**config.mk**
```make
export PLATFORM = ihp-sg13g2
export DESIGN_NAME = vs_spi_responder
export DESIGN_NICKNAME = d
export VERILOG_FILES = /design/src/rtl/vs_spi_responder.sv
export SDC_FILE = /design/constraint.sdc
export NUM_CORES = 1
export LEC_CHECK = 0
export BUFFER_PORTS_ARGS = -buffer_cell sg13g2_buf_2
export CELL_PAD_IN_SITES_DETAIL_PLACEMENT = 1
export CELL_PAD_IN_SITES_GLOBAL_PLACEMENT = 1
export CORE_UTILIZATION = 49
export CTS_BUF_LIST = sg13g2_buf_16
export CTS_CLUSTER_SIZE = 4
export DETAILED_ROUTE_END_ITERATION = 10
export PLACE_DENSITY_LB_ADDON = 0.08
export SYNTH_ARGS = -nofsm -noshare
export SYNTH_HDL_FRONTEND = slang
export SYNTH_SLANG_ARGS = --single-unit
```
**constraint.sdc**
```tcl
create_clock -name clk -period 2.3 [get_ports clk]
set_input_delay 0.345 -clock clk [delete_from_list [all_inputs] [get_ports clk]]
set_output_delay 0.345 -clock clk [all_outputs]
set_load 0.05 [all_outputs]
```
**src/rtl/vs_spi_responder.sv**
```systemverilog
// VS10xx-style SPI responder: SCI register file, SDI word FIFO with DREQ flow control.
// Define SCI_READ_EN to enable SCI read (op 0x03) with data shifted out on so.
module vs_spi_responder #(
  parameter int unsigned FIFO_DEPTH  = 32,
  parameter int unsigned DREQ_THRESH = 16,
  parameter int unsigned BOOT_CYCLES = 64
) (
  input  logic        clk,
  input  logic        rst,
  input  logic        xrset,
  input  logic        xcs,
  input  logic        xdcs,
  input  logic        sclk,
  input  logic        si,
  output logic        dreq,
  output logic        so,
  output logic [15:0] data_out,
  output logic        data_valid,
  input  logic        data_ready,
  output logic [15:0] mode,
  output logic [15:0] vol,
  output logic        frame_err,
  output logic        overflow
);

  localparam int unsigned AW = $clog2(FIFO_DEPTH);
  localparam int unsigned CW = AW + 1;
  localparam int unsigned BW = $clog2(BOOT_CYCLES + 1);

  localparam logic [1:0] S_IDLE = 2'd0;
  localparam logic [1:0] S_SCI  = 2'd1;
  localparam logic [1:0] S_SDI  = 2'd2;
  localparam logic [1:0] S_WAIT = 2'd3;

  // Input synchronisers and SCLK edge history
  logic [1:0] xcs_sq, xdcs_sq, sclk_sq, si_sq, xrset_sq;
  logic       sclk_prev_q;

  always_ff @(posedge clk or posedge rst) begin
    if (rst) begin
      xcs_sq      <= 2'b11;
      xdcs_sq     <= 2'b11;
      sclk_sq     <= 2'b00;
      si_sq       <= 2'b00;
      xrset_sq    <= 2'b11;
      sclk_prev_q <= 1'b0;
    end else begin
      xcs_sq      <= {xcs_sq[0], xcs};
      xdcs_sq     <= {xdcs_sq[0], xdcs};
      sclk_sq     <= {sclk_sq[0], sclk};
      si_sq       <= {si_sq[0], si};
      xrset_sq    <= {xrset_sq[0], xrset};
      sclk_prev_q <= sclk_sq[1];
    end
  end

  logic xcs_s, xdcs_s, si_s, hard_rst, sclk_rise;
  assign xcs_s     = xcs_sq[1];
  assign xdcs_s    = xdcs_sq[1];
  assign si_s      = si_sq[1];
  assign hard_rst  = ~xrset_sq[1];
  assign sclk_rise = sclk_sq[1] & ~sclk_prev_q;

  // Frame FSM: bit counter, shift register, conflict tracking
  logic [1:0]  state_q, state_d;
  logic [4:0]  cnt_q, cnt_d;
  logic [31:0] shift_q, shift_d;
  logic        conflict_q, conflict_d;
  logic        frame_err_q, frame_err_d;
  logic        sci_done_q, sci_done_d;
  logic        sdi_done_q, sdi_done_d;

  always_comb begin
    state_d     = state_q;
    cnt_d       = cnt_q;
    shift_d     = shift_q;
    conflict_d  = conflict_q;
    frame_err_d = 1'b0;
    sci_done_d  = 1'b0;
    sdi_done_d  = 1'b0;
    if (xdcs_s) conflict_d = 1'b0;
    case (state_q)
      S_IDLE: begin
        cnt_d = 5'd0;
        if (!xcs_s) begin
          state_d = S_SCI;
          if (!xdcs_s) begin
            conflict_d  = 1'b1;
            frame_err_d = 1'b1;
          end
        end else if (!xdcs_s) begin
          state_d = S_SDI;
        end
      end
      S_SCI: begin
        if (xcs_s) begin
          state_d     = xdcs_s ? S_IDLE : S_WAIT;
          frame_err_d = (cnt_q != 5'd0);
          cnt_d       = 5'd0;
        end else begin
          if (!xdcs_s && !conflict_q) begin
            conflict_d  = 1'b1;
            frame_err_d = 1'b1;
          end
          if (sclk_rise) begin
            shift_d    = {shift_q[30:0], si_s};
            cnt_d      = cnt_q + 5'd1;
            sci_done_d = (cnt_q == 5'd31);
          end
        end
      end
      S_SDI: begin
        if (!xcs_s) begin
          // SCI pre-empts an SDI window; its partial word is dropped
          state_d     = S_SCI;
          cnt_d       = 5'd0;
          conflict_d  = 1'b1;
          frame_err_d = 1'b1;
        end else if (xdcs_s) begin
          state_d     = S_IDLE;
          frame_err_d = (cnt_q[3:0] != 4'd0);
          cnt_d       = 5'd0;
        end else if (sclk_rise) begin
          shift_d    = {shift_q[30:0], si_s};
          cnt_d      = {1'b0, cnt_q[3:0] + 4'd1};
          sdi_done_d = (cnt_q[3:0] == 4'd15);
        end
      end
      default: begin
        cnt_d = 5'd0;
        if (!xcs_s)      state_d = S_SCI;
        else if (xdcs_s) state_d = S_IDLE;
      end
    endcase
  end

  always_ff @(posedge clk or posedge rst) begin
    if (rst) begin
      state_q     <= S_IDLE;
      cnt_q       <= 5'd0;
      shift_q     <= 32'd0;
      conflict_q  <= 1'b0;
      frame_err_q <= 1'b0;
      sci_done_q  <= 1'b0;
      sdi_done_q  <= 1'b0;
    end else if (hard_rst) begin
      state_q     <= S_IDLE;
      cnt_q       <= 5'd0;
      shift_q     <= 32'd0;
      conflict_q  <= 1'b0;
      frame_err_q <= 1'b0;
      sci_done_q  <= 1'b0;
      sdi_done_q  <= 1'b0;
    end else begin
      state_q     <= state_d;
      cnt_q       <= cnt_d;
      shift_q     <= shift_d;
      conflict_q  <= conflict_d;
      frame_err_q <= frame_err_d;
      sci_done_q  <= sci_done_d;
      sdi_done_q  <= sdi_done_d;
    end
  end

  // SCI command decode, one cycle after the 32nd bit
  logic [7:0]  sci_op, sci_addr;
  logic [15:0] sci_data;
  logic        write_c, soft_rst;
  assign sci_op   = shift_q[31:24];
  assign sci_addr = shift_q[23:16];
  assign sci_data = shift_q[15:0];
  assign write_c  = sci_done_q && (sci_op == 8'h02) && (sci_addr[7:4] == 4'd0);
  assign soft_rst = write_c && (sci_addr[3:0] == 4'd0) && sci_data[2];

  logic [15:0] regs_q [16];

  always_ff @(posedge clk or posedge rst) begin
    if (rst) begin
      for (int i = 0; i < 16; i++) regs_q[i] <= (i == 0) ? 16'h0800 : 16'h0000;
    end else if (hard_rst) begin
      for (int i = 0; i < 16; i++) regs_q[i] <= (i == 0) ? 16'h0800 : 16'h0000;
    end else if (soft_rst) begin
      for (int i = 1; i < 16; i++) regs_q[i] <= 16'h0000;
      regs_q[0] <= sci_data & ~16'h0004;
    end else if (write_c) begin
      regs_q[sci_addr[3:0]] <= sci_data;
    end
  end

  // SDI FIFO; a pop frees a slot for a push in the same cycle
  logic [15:0]   mem_q [FIFO_DEPTH];
  logic [AW:0]   wp_q, wp_d, rp_q, rp_d;
  logic [CW-1:0] count_q, count_d;
  logic          overflow_q, overflow_d;
  logic          full_c, pop_c, push_c;
  logic [BW-1:0] boot_q, boot_d;
  logic          dreq_q, dreq_d;

  assign count_q = wp_q - rp_q;
  assign full_c  = (count_q == CW'(FIFO_DEPTH));
  assign pop_c   = (wp_q != rp_q) && data_ready;
  assign push_c  = !hard_rst && !soft_rst && sdi_done_q && (!full_c || pop_c);

  always_comb begin
    wp_d       = wp_q;
    rp_d       = rp_q;
    overflow_d = overflow_q;
    boot_d     = boot_q;
    if (hard_rst) begin
      wp_d       = '0;
      rp_d       = '0;
      overflow_d = 1'b0;
      boot_d     = BW'(BOOT_CYCLES);
    end else if (soft_rst) begin
      wp_d   = '0;
      rp_d   = '0;
      boot_d = BW'(BOOT_CYCLES);
    end else begin
      if (pop_c)  rp_d = rp_q + 1'b1;
      if (push_c) wp_d = wp_q + 1'b1;
      else if (sdi_done_q) overflow_d = 1'b1;
      if (boot_q != '0) boot_d = boot_q - 1'b1;
    end
    count_d = wp_d - rp_d;
    dreq_d  = (boot_d == '0) && (count_d <= CW'(FIFO_DEPTH - DREQ_THRESH));
  end

  always_ff @(posedge clk or posedge rst) begin
    if (rst) begin
      wp_q       <= '0;
      rp_q       <= '0;
      overflow_q <= 1'b0;
      boot_q     <= BW'(BOOT_CYCLES);
      dreq_q     <= 1'b0;
    end else begin
      wp_q       <= wp_d;
      rp_q       <= rp_d;
      overflow_q <= overflow_d;
      boot_q     <= boot_d;
      dreq_q     <= dreq_d;
    end
  end

  always_ff @(posedge clk) begin
    if (push_c) mem_q[wp_q[AW-1:0]] <= sci_data;
  end

`ifdef SCI_READ_EN
  // Read data: first bit presented after the address, later bits on SCLK falling edges
  logic        sclk_fall;
  logic [15:0] rd_q, rd_d;
  logic        rd_act_q, rd_act_d;
  logic        so_q, so_d;
  assign sclk_fall = ~sclk_sq[1] & sclk_prev_q;

  always_comb begin
    rd_d     = rd_q;
    rd_act_d = rd_act_q;
    so_d     = so_q;
    if (soft_rst || state_q != S_SCI) begin
      rd_act_d = 1'b0;
      so_d     = 1'b0;
    end else if (sclk_rise && cnt_q == 5'd15) begin
      rd_act_d = (shift_d[15:8] == 8'h03);
      rd_d     = (shift_d[7:4] == 4'd0) ? regs_q[shift_d[3:0]] : 16'h0000;
      so_d     = rd_act_d && rd_d[15];
    end else if (sclk_fall && rd_act_q && cnt_q > 5'd16) begin
      so_d = rd_q[14];
      rd_d = {rd_q[14:0], 1'b0};
    end
  end

  always_ff @(posedge clk or posedge rst) begin
    if (rst) begin
      rd_q     <= 16'h0000;
      rd_act_q <= 1'b0;
      so_q     <= 1'b0;
    end else if (hard_rst) begin
      rd_q     <= 16'h0000;
      rd_act_q <= 1'b0;
      so_q     <= 1'b0;
    end else begin
      rd_q     <= rd_d;
      rd_act_q <= rd_act_d;
      so_q     <= so_d;
    end
  end

  assign so = so_q;
`else
  assign so = 1'b0;
`endif

  assign dreq       = dreq_q;
  assign data_out   = mem_q[rp_q[AW-1:0]];
  assign data_valid = (wp_q != rp_q);
  assign mode       = regs_q[0];
  assign vol        = regs_q[11];
  assign frame_err  = frame_err_q;
  assign overflow   = overflow_q;

endmodule

```
**ihp-sg13g2_excerpts/config.mk**
```make
# Excerpt of ihp-sg13g2/config.mk
# The design's config.mk overrides what is set with ?=.
export DONT_USE_CELLS += \
sg13g2_lgcp_1 \
sg13g2_sighold \
sg13g2_slgcp_1 \
sg13g2_dfrbp_2
export IO_PLACER_V ?= Metal2
export IO_PLACER_H ?= Metal3
export MIN_ROUTING_LAYER    ?= Metal2
export MAX_ROUTING_LAYER    ?= Metal5
```
**ihp-sg13g2_excerpts/tech.lef**
```lef
# Excerpt of ihp-sg13g2/lef/sg13g2_tech.lef
LAYER Metal1
  TYPE ROUTING ;
  DIRECTION HORIZONTAL ;
  PITCH 0.42 ;
  WIDTH 0.16 ;
END Metal1
LAYER Metal2
  TYPE ROUTING ;
  DIRECTION VERTICAL ;
  PITCH 0.48 ;
  WIDTH 0.20 ;
END Metal2
LAYER Metal3
  TYPE ROUTING ;
  DIRECTION HORIZONTAL ;
  PITCH 0.42 ;
  WIDTH 0.20 ;
END Metal3
LAYER Metal4
  TYPE ROUTING ;
  DIRECTION VERTICAL ;
  PITCH 0.48 ;
  WIDTH 0.20 ;
END Metal4
LAYER Metal5
  TYPE ROUTING ;
  DIRECTION HORIZONTAL ;
  PITCH 0.42 ;
  WIDTH 0.20 ;
END Metal5
# Excerpt of ihp-sg13g2/lef/sg13g2_stdcell.lef
SITE CoreSite
  CLASS CORE ;
  SIZE 0.48 BY 3.78 ;
END CoreSite
```
**ihp-sg13g2_excerpts/setRC.tcl**
```tcl
# Excerpt of ihp-sg13g2/setRC.tcl
# kohm/um and pF/um, for estimates until the routed wires are extracted.
set_layer_rc -layer Metal2 -resistance 2.53519E-03 -capacitance 1.69121E-04
set_layer_rc -layer Metal3 -resistance 1.54329E-03 -capacitance 1.82832E-04
set_layer_rc -layer Metal4 -resistance 6.31424E-04 -capacitance 1.66454E-04
set_layer_rc -layer Metal5 -resistance 6.84051E-04 -capacitance 8.57431E-05
set_wire_rc -signal -resistance 2.07259E-03 -capacitance 1.73072E-04
set_wire_rc -clock -resistance 2.48603E-03 -capacitance 1.44812E-04
```
**ihp-sg13g2_excerpts/cells.lib**
```liberty
/* Excerpt of the cell library that the flow read, with its values unchanged. It holds, for a
   selection of cell families, the type with the most total area after synthesis (run 1). It also
   covers part of the worst setup path after layout (run 1). Some of that path's arcs have their
   delay table, in full. Further tables are examples, with their first few index points only.
   Everything else is left out. */
/* ihp-sg13g2/lib/sg13g2_stdcell_typ_1p20V_25C.lib */
library (sg13g2_stdcell_typ_1p20V_25C) {
  delay_model : table_lookup;
  capacitive_load_unit (1,pf);
  leakage_power_unit : "1pW";
  time_unit : "1ns";
  voltage_unit : "1V";
  nom_temperature : 25;
  nom_voltage : 1.2;
  operating_conditions (sg13g2_stdcell_typ_1p20V_25C) {
    process : 1;
    temperature : 25;
    voltage : 1.2;
  }
  lu_table_template (TIMING_DELAY_7x7ds1) {
    variable_1 : input_net_transition;
    variable_2 : total_output_net_capacitance;
  }
  power_lut_template (passive_POWER_7x1ds1) {
    variable_1 : input_transition_time;
  }
  cell (sg13g2_buf_1) {
    area : 7.2576;
    cell_leakage_power : 110.317;
    pin (X) {
      direction : "output";
      function : "A";
    }
    pin (A) {
      direction : "input";
      capacitance : 0.00226339;
    }
  }
  cell (sg13g2_dfrbpq_1) {
    area : 48.9888;
    cell_leakage_power : 510.516;
    pin (Q) {
      direction : "output";
      function : "IQ";
    }
    pin (CLK) {
      direction : "input";
      capacitance : 0.00276968;
      internal_power () {
        rise_power (passive_POWER_7x1ds1) {
          index_1 ("0.0186, 0.0966, 0.174");
          values ( \
            "0.0110468, 0.0106605, 0.0106869" \
          );
        }
      }
    }
    pin (D) {
      direction : "input";
      capacitance : 0.00141962;
    }
    pin (RESET_B) {
      direction : "input";
      capacitance : 0.00508666;
    }
    ff (IQ,IQN) {
      clear : "RESET_B'";
      clocked_on : "CLK";
      next_state : "D";
    }
  }
  cell (sg13g2_inv_1) {
    area : 5.4432;
    pin (Y) {
      direction : "output";
      function : "!(A)";
      timing () {
        related_pin : "A";
        timing_sense : negative_unate;
        timing_type : combinational;
        cell_rise (TIMING_DELAY_7x7ds1) {
          index_1 ("0.0186, 0.0966, 0.174, 0.3294, 0.6408, 1.263, 2.5074");
          index_2 ("0.001, 0.0234, 0.039, 0.0648, 0.108, 0.18, 0.3");
          values ( \
            "0.0205647, 0.0848969, 0.128137, 0.199515, 0.318905, 0.518173, 0.849492", \
            "0.0398334, 0.127379, 0.172342, 0.243951, 0.363448, 0.563548, 0.894211", \
            "0.0494593, 0.16103, 0.211237, 0.285953, 0.405855, 0.604919, 0.93662", \
            "0.06145, 0.213087, 0.276414, 0.363301, 0.491278, 0.693125, 1.02497", \
            "0.0755205, 0.288689, 0.374069, 0.487653, 0.64212, 0.86334, 1.20383", \
            "0.0904964, 0.386189, 0.508826, 0.663145, 0.869187, 1.1435, 1.52963", \
            "0.103076, 0.507299, 0.680755, 0.904929, 1.19043, 1.56201, 2.05537" \
          );
        }
      }
    }
    pin (A) {
      direction : "input";
      capacitance : 0.00286745;
    }
  }
  cell (sg13g2_mux2_1) {
    area : 18.144;
    cell_leakage_power : 246.339;
    pin (X) {
      direction : "output";
      function : "(!S*A0)+(S*A1)";
      timing () {
        related_pin : "A1";
        timing_sense : positive_unate;
        timing_type : combinational;
        cell_fall (TIMING_DELAY_7x7ds1) {
          index_1 ("0.0186, 0.0966, 0.174, 0.3294, 0.6408, 1.263, 2.5074");
          index_2 ("0.001, 0.0234, 0.039, 0.0648, 0.108, 0.18, 0.3");
          values ( \
            "0.0969935, 0.171768, 0.209285, 0.267736, 0.364094, 0.52397, 0.790293", \
            "0.128675, 0.204437, 0.242149, 0.300674, 0.397011, 0.557194, 0.823168", \
            "0.152699, 0.230586, 0.268573, 0.327502, 0.423945, 0.58401, 0.850178", \
            "0.188545, 0.271794, 0.310339, 0.370033, 0.467021, 0.627078, 0.893433", \
            "0.239042, 0.332715, 0.372456, 0.432614, 0.529993, 0.690466, 0.957403", \
            "0.306832, 0.41617, 0.459313, 0.521213, 0.618894, 0.779639, 1.04617", \
            "0.400154, 0.532625, 0.581955, 0.649399, 0.748703, 0.910653, 1.17651" \
          );
        }
      }
    }
    pin (A0) {
      direction : "input";
      capacitance : 0.00278055;
    }
    pin (A1) {
      direction : "input";
      capacitance : 0.00288461;
    }
    pin (S) {
      direction : "input";
      capacitance : 0.00505031;
    }
  }
}
```
The excerpt's cells in the synthesized netlist (run 1)
Instances and area
  dfrbpq_1: count 619, area 30324.1 um2
  mux2_1: count 533, area 9670.8 um2
  buf_1: count 144, area 1045.1 um2
  inv_1: count 22, area 119.8 um2
  types not in the excerpt (36): count 668, area 11426.9 um2
  total: count 1986, area 52586.6 um2

Cell delays on the worst setup path of the routed design (run 1)
Loads are pin plus wire capacitance. Wire resistance can move a delay away from a plain table lookup.
Launch
  kind: register -> output
  launch clock arrival: 0.3954 ns
Arcs
  dfrbpq_1: timing arc CLK -> Q, edge in and out rise -> fall, input wire delay 0.0000 ns, input transition 0.0190 ns, fanout 5, output load 0.0272 pF, arc delay 0.2175 ns, output arrival 0.6129 ns
  inv_1: timing arc A -> Y, edge in and out fall -> rise, input wire delay 0.0003 ns, input transition 0.0890 ns, fanout 2, output load 0.0082 pF, arc delay 0.0654 ns, output arrival 0.6786 ns
  buf_2: timing arc A -> X, edge in and out rise -> rise, input wire delay 0.0000 ns, input transition 0.0524 ns, fanout 6, output load 0.0850 pF, arc delay 0.1947 ns, output arrival 0.8733 ns
  buf_2: timing arc A -> X, edge in and out rise -> rise, input wire delay 0.0010 ns, input transition 0.1781 ns, fanout 8, output load 0.1321 pF, arc delay 0.3086 ns, output arrival 1.1828 ns
  mux4_1: timing arc S0 -> X, edge in and out rise -> fall, input wire delay 0.0013 ns, input transition 0.2735 ns, fanout 1, output load 0.0262 pF, arc delay 0.3708 ns, output arrival 1.5549 ns
  mux2_1: timing arc A1 -> X, edge in and out fall -> fall, input wire delay 0.0010 ns, input transition 0.1090 ns, fanout 1, output load 0.0168 pF, arc delay 0.1859 ns, output arrival 1.7417 ns
  buf_2: timing arc A -> X, edge in and out fall -> fall, input wire delay 0.0004 ns, input transition 0.0767 ns, fanout 1, output load 0.0548 pF, arc delay 0.1589 ns, output arrival 1.9011 ns
At the end point
  data arrival time: 1.9020 ns
  data required time: 1.9550 ns
  path slack: 0.0530 ns

==> summary by stage, run 1 <==
Placed design
The cell area after placement is 0.0568 mm2. OpenSTA, run right after detailed placement, puts the worst setup slack at -44.1 ps. The final weighted congestion in routability-driven placement is 0.468. The count of port buffers added during placement is 59. After legalization and detailed placement, the total HPWL measured 76.7 mm.

Status
The run finished, with violations left. The checks that failed: max-fanout violations.

Timing
The max-slew violation count is 0. Setup violations remaining at the end of the flow were counted as 0. The worst slew margin relative to its limit is 75.6%. The worst hold slack is 190 ps. The number of max-fanout violations in the final report is 1.

The minimum setup slack in the final design is 53.0 ps. The final period utilization is 97.7%. The number of hold violations in the final report is 0.

The fmax is 0.445 GHz. At the pin with the least slew margin, the transition time is 611 ps. The largest clock skew in the final design is 9.76 ps. Setup repair after global routing could not meet its margin everywhere. The worst path needs 2250 ps of the cycle, external delays included.

Drt
The detailed-route DRC error count is 0. The routed layout has 17500 vias. Detailed routing placed a total of 1.12 mm of wire on Metal4.

Using the TritonRoute via totals, the vias-per-cell ratio works out to 6.16. In this run, the number of DRC markers left after iteration 0 of detailed routing was 684. The routed length per placed instance is 37.7 um. Wires add up to 107 mm. The detail route stage leaves a number of antenna-violating nets equal to 0. For this run, the detailed router's first-pass iteration total came to 4. After detailed routing, the Metal3 layer carries 46.1 mm of wire. The detailed-routing wirelength on Metal2 is 59.9 mm.

Critical path
STA puts the critical path data arrival time at 1900 ps. The worst setup path is of the flip-flop to primary output kind. Traced cell by cell, the critical path runs through inv_1 > buf_2 > buf_2 > mux4_1 > mux2_1 > buf_2. Of all nets on the critical path, the largest fanout is 8. The required time at the worst-slack endpoint is 1960 ps. For this run, the slowest stage of the critical path takes 370 ps. The cell repeated most along the worst path is sg13g2_buf_2. The critical path capture point type is a primary output. The critical path startpoint category is a flip-flop.

The slowest stage cell on the critical path is sg13g2_mux4_1.

Clocking
For this design, the sink count on the clock tree is 619. Buffers inserted during clock tree synthesis total 204. The maximum buffer depth of the clock tree is 4. The clock-pin slew reported for the worst setup and hold paths after clock tree synthesis is 20 ps. The cell sitting at the root of the clock tree is a sg13g2_buf_16.

CTS built an H-tree with a depth of 5. TritonCTS built the clock tree. The later pin in the worst-skew pair is clocked with a latency of 400 ps.

Floorplanning
The die outline height is 363 um. The horizontal die dimension is 363 um. The starting density of the core is 49.5%. Row generation in the floorplan step produced 86 rows. In this run the count of I/O pins placed on the die edge is 61.

After floorplanning, the core was sized to cover 0.106 mm2. The floorplan step defined a die boundary enclosing 0.131 mm2. The number of tapcells is 0.

Power and ir drop
Power spread over the standard cell area amounts to 489 mW/mm2. Summed over all cells, the static leakage comes to 2.79 uW. The worst supply voltage drop on vdd is 14600 uV. Summing internal, switching and leakage power gives 32700 uW.

Logic synthesis
The cell area after technology mapping is 0.0526 mm2. The synthesized area per cell is 26.5 um2. The number of different library cells used by synthesis comes to 40.

For this run, the number of Yosys warnings is 1. In this run, synthesis produced a sequential element count of 619. The synthesized instance count is 1986. The sequential-to-total area share from yosys stat is 57.7%.

Global route
For this run, the total global-route usage over all layers was measured as 10.6%. Entering global routing, the biggest net connects 17 pins. The number of antenna violations at the first check in global routing was 1.

The first-pass GRT wire length is 158 mm. The via count of the first global-routing pass is 19800. The final global-route overflow total is 0.

Job
The max capacitance violation total is 0.

Min path
In this run the worst hold path is classified as flip-flop to flip-flop.

Cells and area
Counting the fill cells in the layout gives 5572. The library cells used most frequently in the layout, excluding fill and tap cells, are 617 x sg13g2_dfrbpq_1, 531 x sg13g2_mux2_1, 512 x sg13g2_tiehi. In the final layout, the share of cells above drive strength 1 is 14.3%. The number of inserted diodes is 0. The area growth from synthesis to layout is 27.2%.

The finished layout cell area is 0.0669 mm2. The library cell used most frequently in the layout, excluding fill and tap cells, is sg13g2_dfrbpq_1. The total area of multi-input combinational cells is 0.0196 mm2. In the final layout, flip-flops and latches occupy 0.0303 mm2. For this run, the post-layout net count is 2844.
==> layer usage <==
metal / up-vias / track usage, % / part of all wire (%)
Metal1: 9043 / - / -
Metal2: 8308 / 26.4 / 56
Metal3: 146 / 16.7 / 43
Metal4: 0 / 0.0321 / 1.0
Metal5: - / 0 / 0
==> worst paths after layout <==
check / startpoint / end / slack (ps) / depth (start not counted)
min in group asynchronous: rst / conflict_q$_DFF_PP0_ / 450 / 3
worst min register to register: xcs_sq[0]$_DFF_PP1_ / xcs_sq[1]$_DFF_PP1_ / 190 / 0
worst min-delay path: xcs_sq[0]$_DFF_PP1_ / xcs_sq[1]$_DFF_PP1_ / 190 / 0
worst max register to register: wp_q[5]$_DFF_PP0_ / mem_q[31][9]$_DFFE_PP_ / 100 / 9
max in group asynchronous: rst / mode[14]$_DFFE_PP0P_ / 1500 / 4
worst max-delay path: rp_q[1]$_DFF_PP0_ / data_out[0] / 50 / 6
==> power breakdown <==
| part | internal (uW) | switching (uW) | total, uW |
|---|---|---|---|
| clock network | 13200 | 4610 | 17800 |
| registers | 14700 | 26.2 | 14700 |
| logic | 59.0 | 215 | 274 |
| total | 27900 | 4850 | 32700 |
==> synthesized netlist by cell type (all sizes together) <==
cell type / number / share of area (%)
a21o: 2 / 0.048
a21oi: 54 / 0.94
a221oi: 6 / 0.17
a22oi: 5 / 0.10
and2: 22 / 0.38
and3: 8 / 0.19
and4: 4 / 0.11
buf: 230 / 4.8
dfrbpq: 619 / 58
inv: 22 / 0.23
mux2: 533 / 18
mux4: 160 / 12
nand2: 137 / 1.9
nand2b: 16 / 0.29
nand3: 11 / 0.19
nand3b: 3 / 0.072
nand4: 4 / 0.083
nor2: 49 / 0.72
nor2b: 8 / 0.14
nor3: 11 / 0.20
nor4: 6 / 0.12
o21ai: 40 / 0.69
or2: 5 / 0.086
or3: 4 / 0.097
or4: 2 / 0.055
tiehi: 1 / 0.014
tielo: 1 / 0.014
xnor2: 18 / 0.50
xor2: 5 / 0.14
==> kinds of logic after synthesis <==
family | count (synthesis) | synth area share, %
multiplexers | 693 | 30.0
flip-flops | 619 | 57.7
AND/OR/NAND/NOR | 290 | 4.67
buffers and inverters | 252 | 5.07
AO/OA/AOI/OAI | 107 | 1.95
XOR/XNOR | 23 | 0.635
other | 2 | 0.0276
==> cell type report <==
cell class                 count  share of cell area [%]
clock buffer                 209                    14.2
clock inverter                 1                 0.00813
inverter                      22                   0.184
multi-input combinational   1113                    29.3
sequential                   619                    45.3
tie                          513                    5.56
timing repair buffer         363                    5.45
==> critical path, delay by kind of cell, from the launching register on <==
family / cells / cell delay (ps)
flops: 1 / 220
mux: 2 / 560
buf+inv: 4 / 730
==> metrics by stage <==
| stage | util, % | cells | TNS [ps] |
|---|---|---|---|
| global route | 63.0 | 2840 | -359 |
| floorplan | - | 2497 | 0 |
| global placement | 53.5 | 2624 | 0 |
| finish | 63.0 | 2840 | 0 |
| detailed placement | 53.5 | 2624 | -75.5 |
| CTS | 62.8 | 2839 | -188 |
==> registers in the layout (all words and copies together), names as in the netlist <==
| signal | flops |
|---|---|
| sdi_done_q | 1 |
| cnt_q | 5 |
| rp_q | 6 |
| xcs_sq | 2 |
| xrset_sq | 2 |
| state_q | 2 |
| shift_q | 32 |
| mem_q | 512 |
| overflow | 1 |
| mode | 16 |
| sci_done_q | 1 |
| dreq | 1 |
| si_sq | 2 |
| xdcs_sq | 2 |
| sclk_sq | 2 |
| boot_q | 7 |
| conflict_q | 1 |
| frame_err | 1 |
| sclk_prev_q | 1 |
| vol | 16 |
| wp_q | 6 |
==> what timing repair did <==
item / CTS / global route
endpoints found under the hold margin: 4 / 1
gates cloned: 0 / 0
resized for setup: 77 / 34
setup buffers: 1 / 0
setup endpoints to repair: 16 / 59
hold buffers: 4 / 1
Note: power is estimated with default switching activity, not from simulation.
==> run 2: changes to the inputs <==
- ABC_AREA: unset -> 1
- CORE_UTILIZATION: 49 -> 45
- CTS_BUF_LIST: sg13g2_buf_16 -> sg13g2_buf_8 sg13g2_buf_16
==> summary by stage, run 2 <==
Status
The flow ran to the end, but the final reports show violations. The checks that failed: max-fanout violations, negative setup slack.

Drt
The routed design has 142 mm of wire. The number of search-and-repair iterations in the first detailed-routing pass is 5. After detailed routing, the average wire length per cell comes to 32.3 um. The overall via count from detail_route is 26600. The detail-routed via count per cell is 6.06. After detailed routing, the number of remaining DRC violations is 0. The detail route stage leaves a number of antenna-violating nets equal to 0. The iteration-0 DRC count of the detailed router is 1431.

Floorplanning
For this floorplan the total number of well-tap instances is 0. The horizontal die dimension is 379 um. The count of standard-cell rows is 90.

The die is 379 um tall. The total die area is 0.144 mm2. The total core area is 0.117 mm2. The starting density of the core is 45.6%. The number of top-level pins is 61.

Placed design
During placement, the flow inserted port buffers numbering 59. At the end of routability-driven placement, the weighted congestion stood at 0.490. At the placement stage, the worst setup path has a slack of 37.0 ps.

The half-perimeter wire length of the detailed placement result is 104 mm.

Logic synthesis
The cell area after technology mapping is 0.0534 mm2. The top-area cell type share of the netlist area is 56.8%. Yosys instantiated no cell more often than sg13g2_o21ai_1.

The post-synthesis sequential element count is 619. In the synthesized netlist, the cells that appear most often are 749 x sg13g2_o21ai_1, 674 x sg13g2_nand2_1, 619 x sg13g2_dfrbpq_1. The sequential-to-total area share from yosys stat is 56.8%. For this run, the leading register cell type out of synthesis is sg13g2_dfrbpq_1.

Synthesis handed over a netlist of 3342 instances. In the post-synthesis netlist, the biggest area contributors are sg13g2_dfrbpq_1 57%, sg13g2_o21ai_1 13%, sg13g2_nand2_1 9.2%, sg13g2_a21oi_1 4.6%, sg13g2_buf_1 3.8%. The library cell occupying the most area in the post-synthesis netlist is sg13g2_dfrbpq_1. The synthesized area per cell is 16.0 um2. The count of cell types in the netlist is 33. The number of warnings reported in the yosys synthesis log is 1.

Clocking
The tree is rooted in a sg13g2_buf_16. The H-tree was split into 5 levels. Clock latency on the worst-skew pair, taken at its later pin, is 410 ps. The maximum buffer depth of the clock tree is 4. Buffers inserted during clock tree synthesis total 204. After clock tree synthesis, the clock-pin slew on the worst setup and hold paths is 20 ps. The CTS tree is done. The total clock sinks is 619.

Power and ir drop
The worst-case IR drop observed on VDD is 16800 uV. The power density normalized to cell area is 458 mW/mm2. The leakage power is 2.97 uW. The total chip power is 32900 uW.

Timing
The number of hold violations in the final report is 0. The worst pin sits at a relative slew slack of 82.4%. The max-slew violation count is 0.

Setup repair after global routing could not meet its margin everywhere. Final hold analysis gives a worst-case slack of 191 ps. The largest clock skew in the final design is 9.83 ps. Setup violations remaining at the end of the flow were counted as 14. The final critical path takes up 104% of the cycle.

In the final timing run, aggregate negative setup slack is -555 ps. In the post-route analysis, the smallest setup slack over all paths is -102 ps. The number of max-fanout violations in the final report is 1. After layout, the minimum clock period comes to 2400 ps. Based on the critical path, the design can be clocked at up to 0.416 GHz. At the pin with the least slew margin, the transition time is 441 ps.

Critical path
The required time at the worst-slack endpoint is 1960 ps. The critical path startpoint category is a flip-flop. The critical path capture point type is a primary output.

The critical path class is flip-flop to primary output. The data arrival time of the critical path is 2060 ps. Of all nets on the critical path, the largest fanout is 7.

Job
The max capacitance violation total is 0.

Cells and area
Cells fill 61.4% of the core in the end. The leading cell type in the layout, fill and taps excluded is sg13g2_o21ai_1. The register with the most flip-flops in the layout has 512 of them.

In the layout the commonest cells are 749 x sg13g2_o21ai_1, 670 x sg13g2_nand2_1, 617 x sg13g2_dfrbpq_1. Of the cells placed in the final design, the portion with a size suffix greater than 1 is 12.9%. The area growth from synthesis to layout is 34.6%. The number of inserted diodes is 0. The net count reported at finish is 4392.

Global route
The number of antenna violations at the first check in global routing is 0. For this run the aggregate overflow at the end of global routing stands at 0. The first-pass GRT wire length is 210 mm. The maximum number of pins on one net before global-route repair is 17. The total global-route track usage is 12.6%.

The via count of the first global-routing pass is 27600.

Min path
The worst min-delay path category is flip-flop to flip-flop.
run 2: through the flow:
step / cells / area [um2]
6_report: 4388 / 71800
5_1_grt: 4388 / 71800
4_1_cts: 4357 / 70900
3_5_place_dp: 4122 / 59900
3_3_place_gp: 4121 / 59900
2_1_floorplan: 3853 / 57100
run 2: where the power goes:
| group | total (uW) | switching (uW) | internal (uW) |
|---|---|---|---|
| Sequential | 14700 | 28.4 | 14700 |
| Combinational | 359 | 290 | 68.8 |
| Clock | 17900 | 4690 | 13200 |
| Total | 32900 | 5010 | 27900 |
run 2: layout make-up:
cell class / instances / area [um2]
multi-input cells: 2209 / 19600
clock buffers: 209 / 9480
tie cells: 513 / 3720
clock inverters: 1 / 5.44
repair buffers: 651 / 7640
inverters: 186 / 1100
fillers: 7285 / 45200
flip-flops and latches: 619 / 30300
run 2: worst max-delay path, cell delays in order (launching register included):
cell and delay (ps):
sg13g2_dfrbpq_2 220, sg13g2_buf_8 110, sg13g2_buf_16 90, sg13g2_buf_16 80
sg13g2_buf_16 70, sg13g2_buf_2 90, sg13g2_buf_8 80, sg13g2_a21oi_1 60
sg13g2_a22oi_1 110, sg13g2_nand2b_1 120, sg13g2_nand3_1 100, sg13g2_and2_2 130
sg13g2_a22oi_1 220, sg13g2_buf_8 160
run 2: final timing paths:
| kind | start | to | slack, ps | depth (start not counted) |
|---|---|---|---|---|
| setup / recovery | rp_q[2]$_DFF_PP0_ | data_out[8] | -100 | 13 |
| hold / removal | xdcs_sq[0]$_DFF_PP1_ | xdcs_sq[1]$_DFF_PP1_ | 190 | 0 |
| setup reg to reg | rp_q[2]$_DFF_PP0_ | mem_q[12][10]$_DFFE_PP_ | 140 | 19 |
| hold reg to reg | xdcs_sq[0]$_DFF_PP1_ | xdcs_sq[1]$_DFF_PP1_ | 190 | 0 |
| max in group asynchronous | rst | mode[6]$_DFFE_PP0P_ | 1390 | 5 |
| min in group asynchronous | rst | boot_q[5]$_DFF_PP0_ | 370 | 3 |
run 2: cell families after synthesis:
group	synth area share (%)
flops	56.8
simple gates	15.1
other cells	0.0272
xor+xnor	0.326
buf+inv	6.89
compound gates	20.9
run 2: per-layer routing:
layer,global-route usage [%],routed length [um],vias up
Metal3,19.6,60200,594
Metal4,0.468,4930,8
Metal2,31.3,76300,12700
Metal1,-,-,13300
Metal5,0.0428,125,-
run 2: what timing repair did:
item                                    4_1_cts  5_1_grt
setup buffers                                23       32
endpoints found under the setup margin       16      138
hold buffers                                  4        1
hold endpoints to repair                      4        1
gates resized for setup                     190       87
gates cloned                                  0        0
pin swaps                                    69       65
==> run 3: changes to the inputs <==
- ABC_AREA: 1 -> unset
- CELL_PAD_IN_SITES_DETAIL_PLACEMENT: 1 -> 0
- CELL_PAD_IN_SITES_GLOBAL_PLACEMENT: 1 -> 2
- CORE_UTILIZATION: 45 -> 43
==> summary by stage, run 3 (synthesis gave the netlist of run 1 again) <==
Status
The run finished, with violations left. The final reports fail on max-fanout violations.

Job
The tool flagged a number of max-cap violations equal to 0.

Critical path
Counting cells, the worst reg-to-reg path comes to 9. The critical path class is flip-flop to flip-flop. The critical path startpoint category is a flip-flop. In this run the critical register-to-register path is launched from rp_q[5]$_DFF_PP0_. In this run the worst path has a maximum fanout of 8. On the worst path, the slowest cell contributes a delay of 270 ps. The signal on the critical path passes through xnor2_1 > nand3_1 > or3_1 > a21o_1 > nor2_2 > nand3b_1 > nor2_1 > buf_2 > mux2_1. STA classifies the critical path endpoint as a flip-flop. The slowest stage of the critical path is the sg13g2_buf_2 cell.

The data arrival time of the critical path is 2460 ps. The required time at the worst-slack endpoint is 2580 ps. The reg2reg setup slack is 110 ps. The endpoint of the worst-slack reg-to-reg timing path is mem_q[25][7]$_DFFE_PP_.

Cells and area
For this run, the number of standard cells in the final layout without fillers is 2849. Cells with a size suffix above 1 make up 14.1% of the layout. The number of inserted diodes is 0.

The flip-flop count of the largest register, all copies and words added is 512. The post-synthesis to final-layout area growth is 27.5%. For this run, the post-layout net count is 2853. The top cell types in the final layout, fill and taps aside, are 617 x sg13g2_dfrbpq_1, 532 x sg13g2_mux2_1, 512 x sg13g2_tiehi. The leading cell type in the layout, fill and taps excluded is sg13g2_dfrbpq_1.

Placed design
Counting tap cells, the placed design contains a total of 2627 instances. At the placement stage, the worst setup path has a slack of -8.12 ps. Routability-driven placement finished with a final weighted congestion of 0.463. Summed over all nets, the half-perimeter wirelength after detailed placement is 77.6 mm. The count of port buffers added during placement is 59.

Clocking
In this run the deepest clock path goes through 4 buffers. The CTS tree is done. The total number of H-tree levels is 5. The clock latency of the later-clocked register in the worst-skew pair is 410 ps. The clock net in this run drives a total of 619 sinks. CTS placed an instance of sg13g2_buf_16 at the clock tree root. Clock-pin slew was measured on the worst setup and hold paths at 20 ps. TritonCTS created 204 clock buffers.

Min path
The worst hold path was traced through 0 stages. The endpoint of the worst hold path is xrset_sq[1]$_DFF_PP1_. The worst hold path begins at xrset_sq[0]$_DFF_PP1_. The min-delay analysis places its worst path in the category flip-flop to flip-flop.

Timing
The worst-margin pin slew is 527 ps. The routed design could run at a clock period as short as 2190 ps. The number of hold violations in the final report is 0. The max-slew violation count is 0. The largest clock skew in the final design is 11.8 ps. Across all setup checks in the final design, the least slack found is 114 ps. Setup repair after global routing could not meet its margin everywhere. Setup violations remaining at the end of the flow were counted as 0. The total negative slack is 0 ps. The worst slew margin relative to its limit is 79.0%. The number of max-fanout violations in the final report was 1.

The final period utilization is 95.0%. Based on the critical path, the design can be clocked at up to 0.457 GHz.

Global route
The total overflow left after global routing is 0. The number of antenna violations at the first check in global routing is 0. The maximum number of pins on one net before global-route repair is 17.

The first-pass GRT wire length is 155 mm. Global routing used 9.32% of the available tracks. The via count of the first global-routing pass is 19000.

Floorplanning
The count of standard-cell rows is 92. The number of tapcells is 0. Once the floorplan was initialized, standard cells occupied 43.3% of the core.

The total die area is 0.148 mm2. The core region is 0.122 mm2. The die is 385 um tall. The horizontal die dimension is 385 um.

In this run the count of I/O pins placed on the die edge is 61.

Drt
The routed length per placed instance is 37.3 um. The total wirelength of the detailed-routed design is 106 mm. The remaining antenna violation count is 0. The detailed router put a total of 57.8 mm of wire on Metal2. The Metal4 layer wire length in the routed design is 703 um.

The routed design uses 47.8 mm of Metal3 wire. The detailed router placed 17200 vias in this run. Before antenna repair, the detailed router went through 4 iterations. The detailed-route DRC error count is 0.

After detailed routing, the number of vias per cell comes to 6.04. The iteration-0 DRC count of the detailed router is 628.

Power and ir drop
The leakage power is 3.97 uW. In this run the power density over the cells is 488 mW/mm2. The worst-case IR drop observed on VDD is 9410 uV.
==> run 3: worst max-delay path by stage <==
stage / startpoint / end / slack (ps) / cells after the start
floorplan: rp_q[1]$_DFF_PP0_ / data_out[0] / 390 / 6
detailed placement: wp_q[5]$_DFF_PP0_ / mem_q[27][5]$_DFFE_PP_ / -8 / 9
CTS: rp_q[2]$_DFF_PP0_ / data_out[4] / 1 / 8
finish: rp_q[5]$_DFF_PP0_ / mem_q[25][7]$_DFFE_PP_ / 110 / 9
global placement: wp_q[5]$_DFF_PP0_ / mem_q[27][9]$_DFFE_PP_ / 6 / 9
global route: wp_q[5]$_DFF_PP0_ / mem_q[25][2]$_DFFE_PP_ / -80 / 9
==> run 3: area by class of cell <==
cell class	instances	area, um2
timing repair buffer	372	3770
tie	513	3720
clock inverter	1	5.44
clock buffer	209	9480
inverter	22	122
multi-input combinational	1113	19600
sequential	619	30300
fill	5981	54500
==> run 3: where the power goes <==
group	total (uW)	internal, uW	switching (uW)
Clock	17800	13200	4610
Sequential	14700	14700	26.6
Combinational	259	58.5	200
Total	32700	27900	4830
==> run 3: per-layer routing <==
layer	track usage, %	up-vias	share of wire, %
Metal5	0	-	0.011
Metal4	0.0395	2	0.66
Metal3	15.3	114	45
Metal2	22.6	8040	54
Metal1	-	9045	-
==> run 3: repair_timing <==
action | in CTS | in global routing
pin swaps | 0 | 1
gates resized for setup | 68 | 40
hold endpoints to repair | 5 | 0
setup buffers | 3 | 5
hold buffers | 5 | 0
cloned | 0 | 0
endpoints found under the setup margin | 36 | 79
==> run 3: through the flow <==
stage | instance area (um2) | hold slack [ps] | utilization [%] | total power, uW
floorplan | 56300 | 184 | - | 15000
CTS | 66800 | 189 | 54.9 | 32800
finish | 67000 | 190 | 55.2 | 32700
global placement | 56800 | 186 | 46.8 | 15000
global route | 67000 | 197 | 55.2 | 33400
detailed placement | 56800 | 186 | 46.8 | 15000
==> run 3: worst max-delay path, delay by kind of cell, from the launching register on <==
kind / cells / cell delay [ps]
AOI/OAI and AO/OA: 1 / 180
xor gates and xnor gates: 1 / 190
buffers and inverters: 1 / 270
DFF: 1 / 190
muxes: 1 / 210
and+or+nand+nor: 5 / 1010
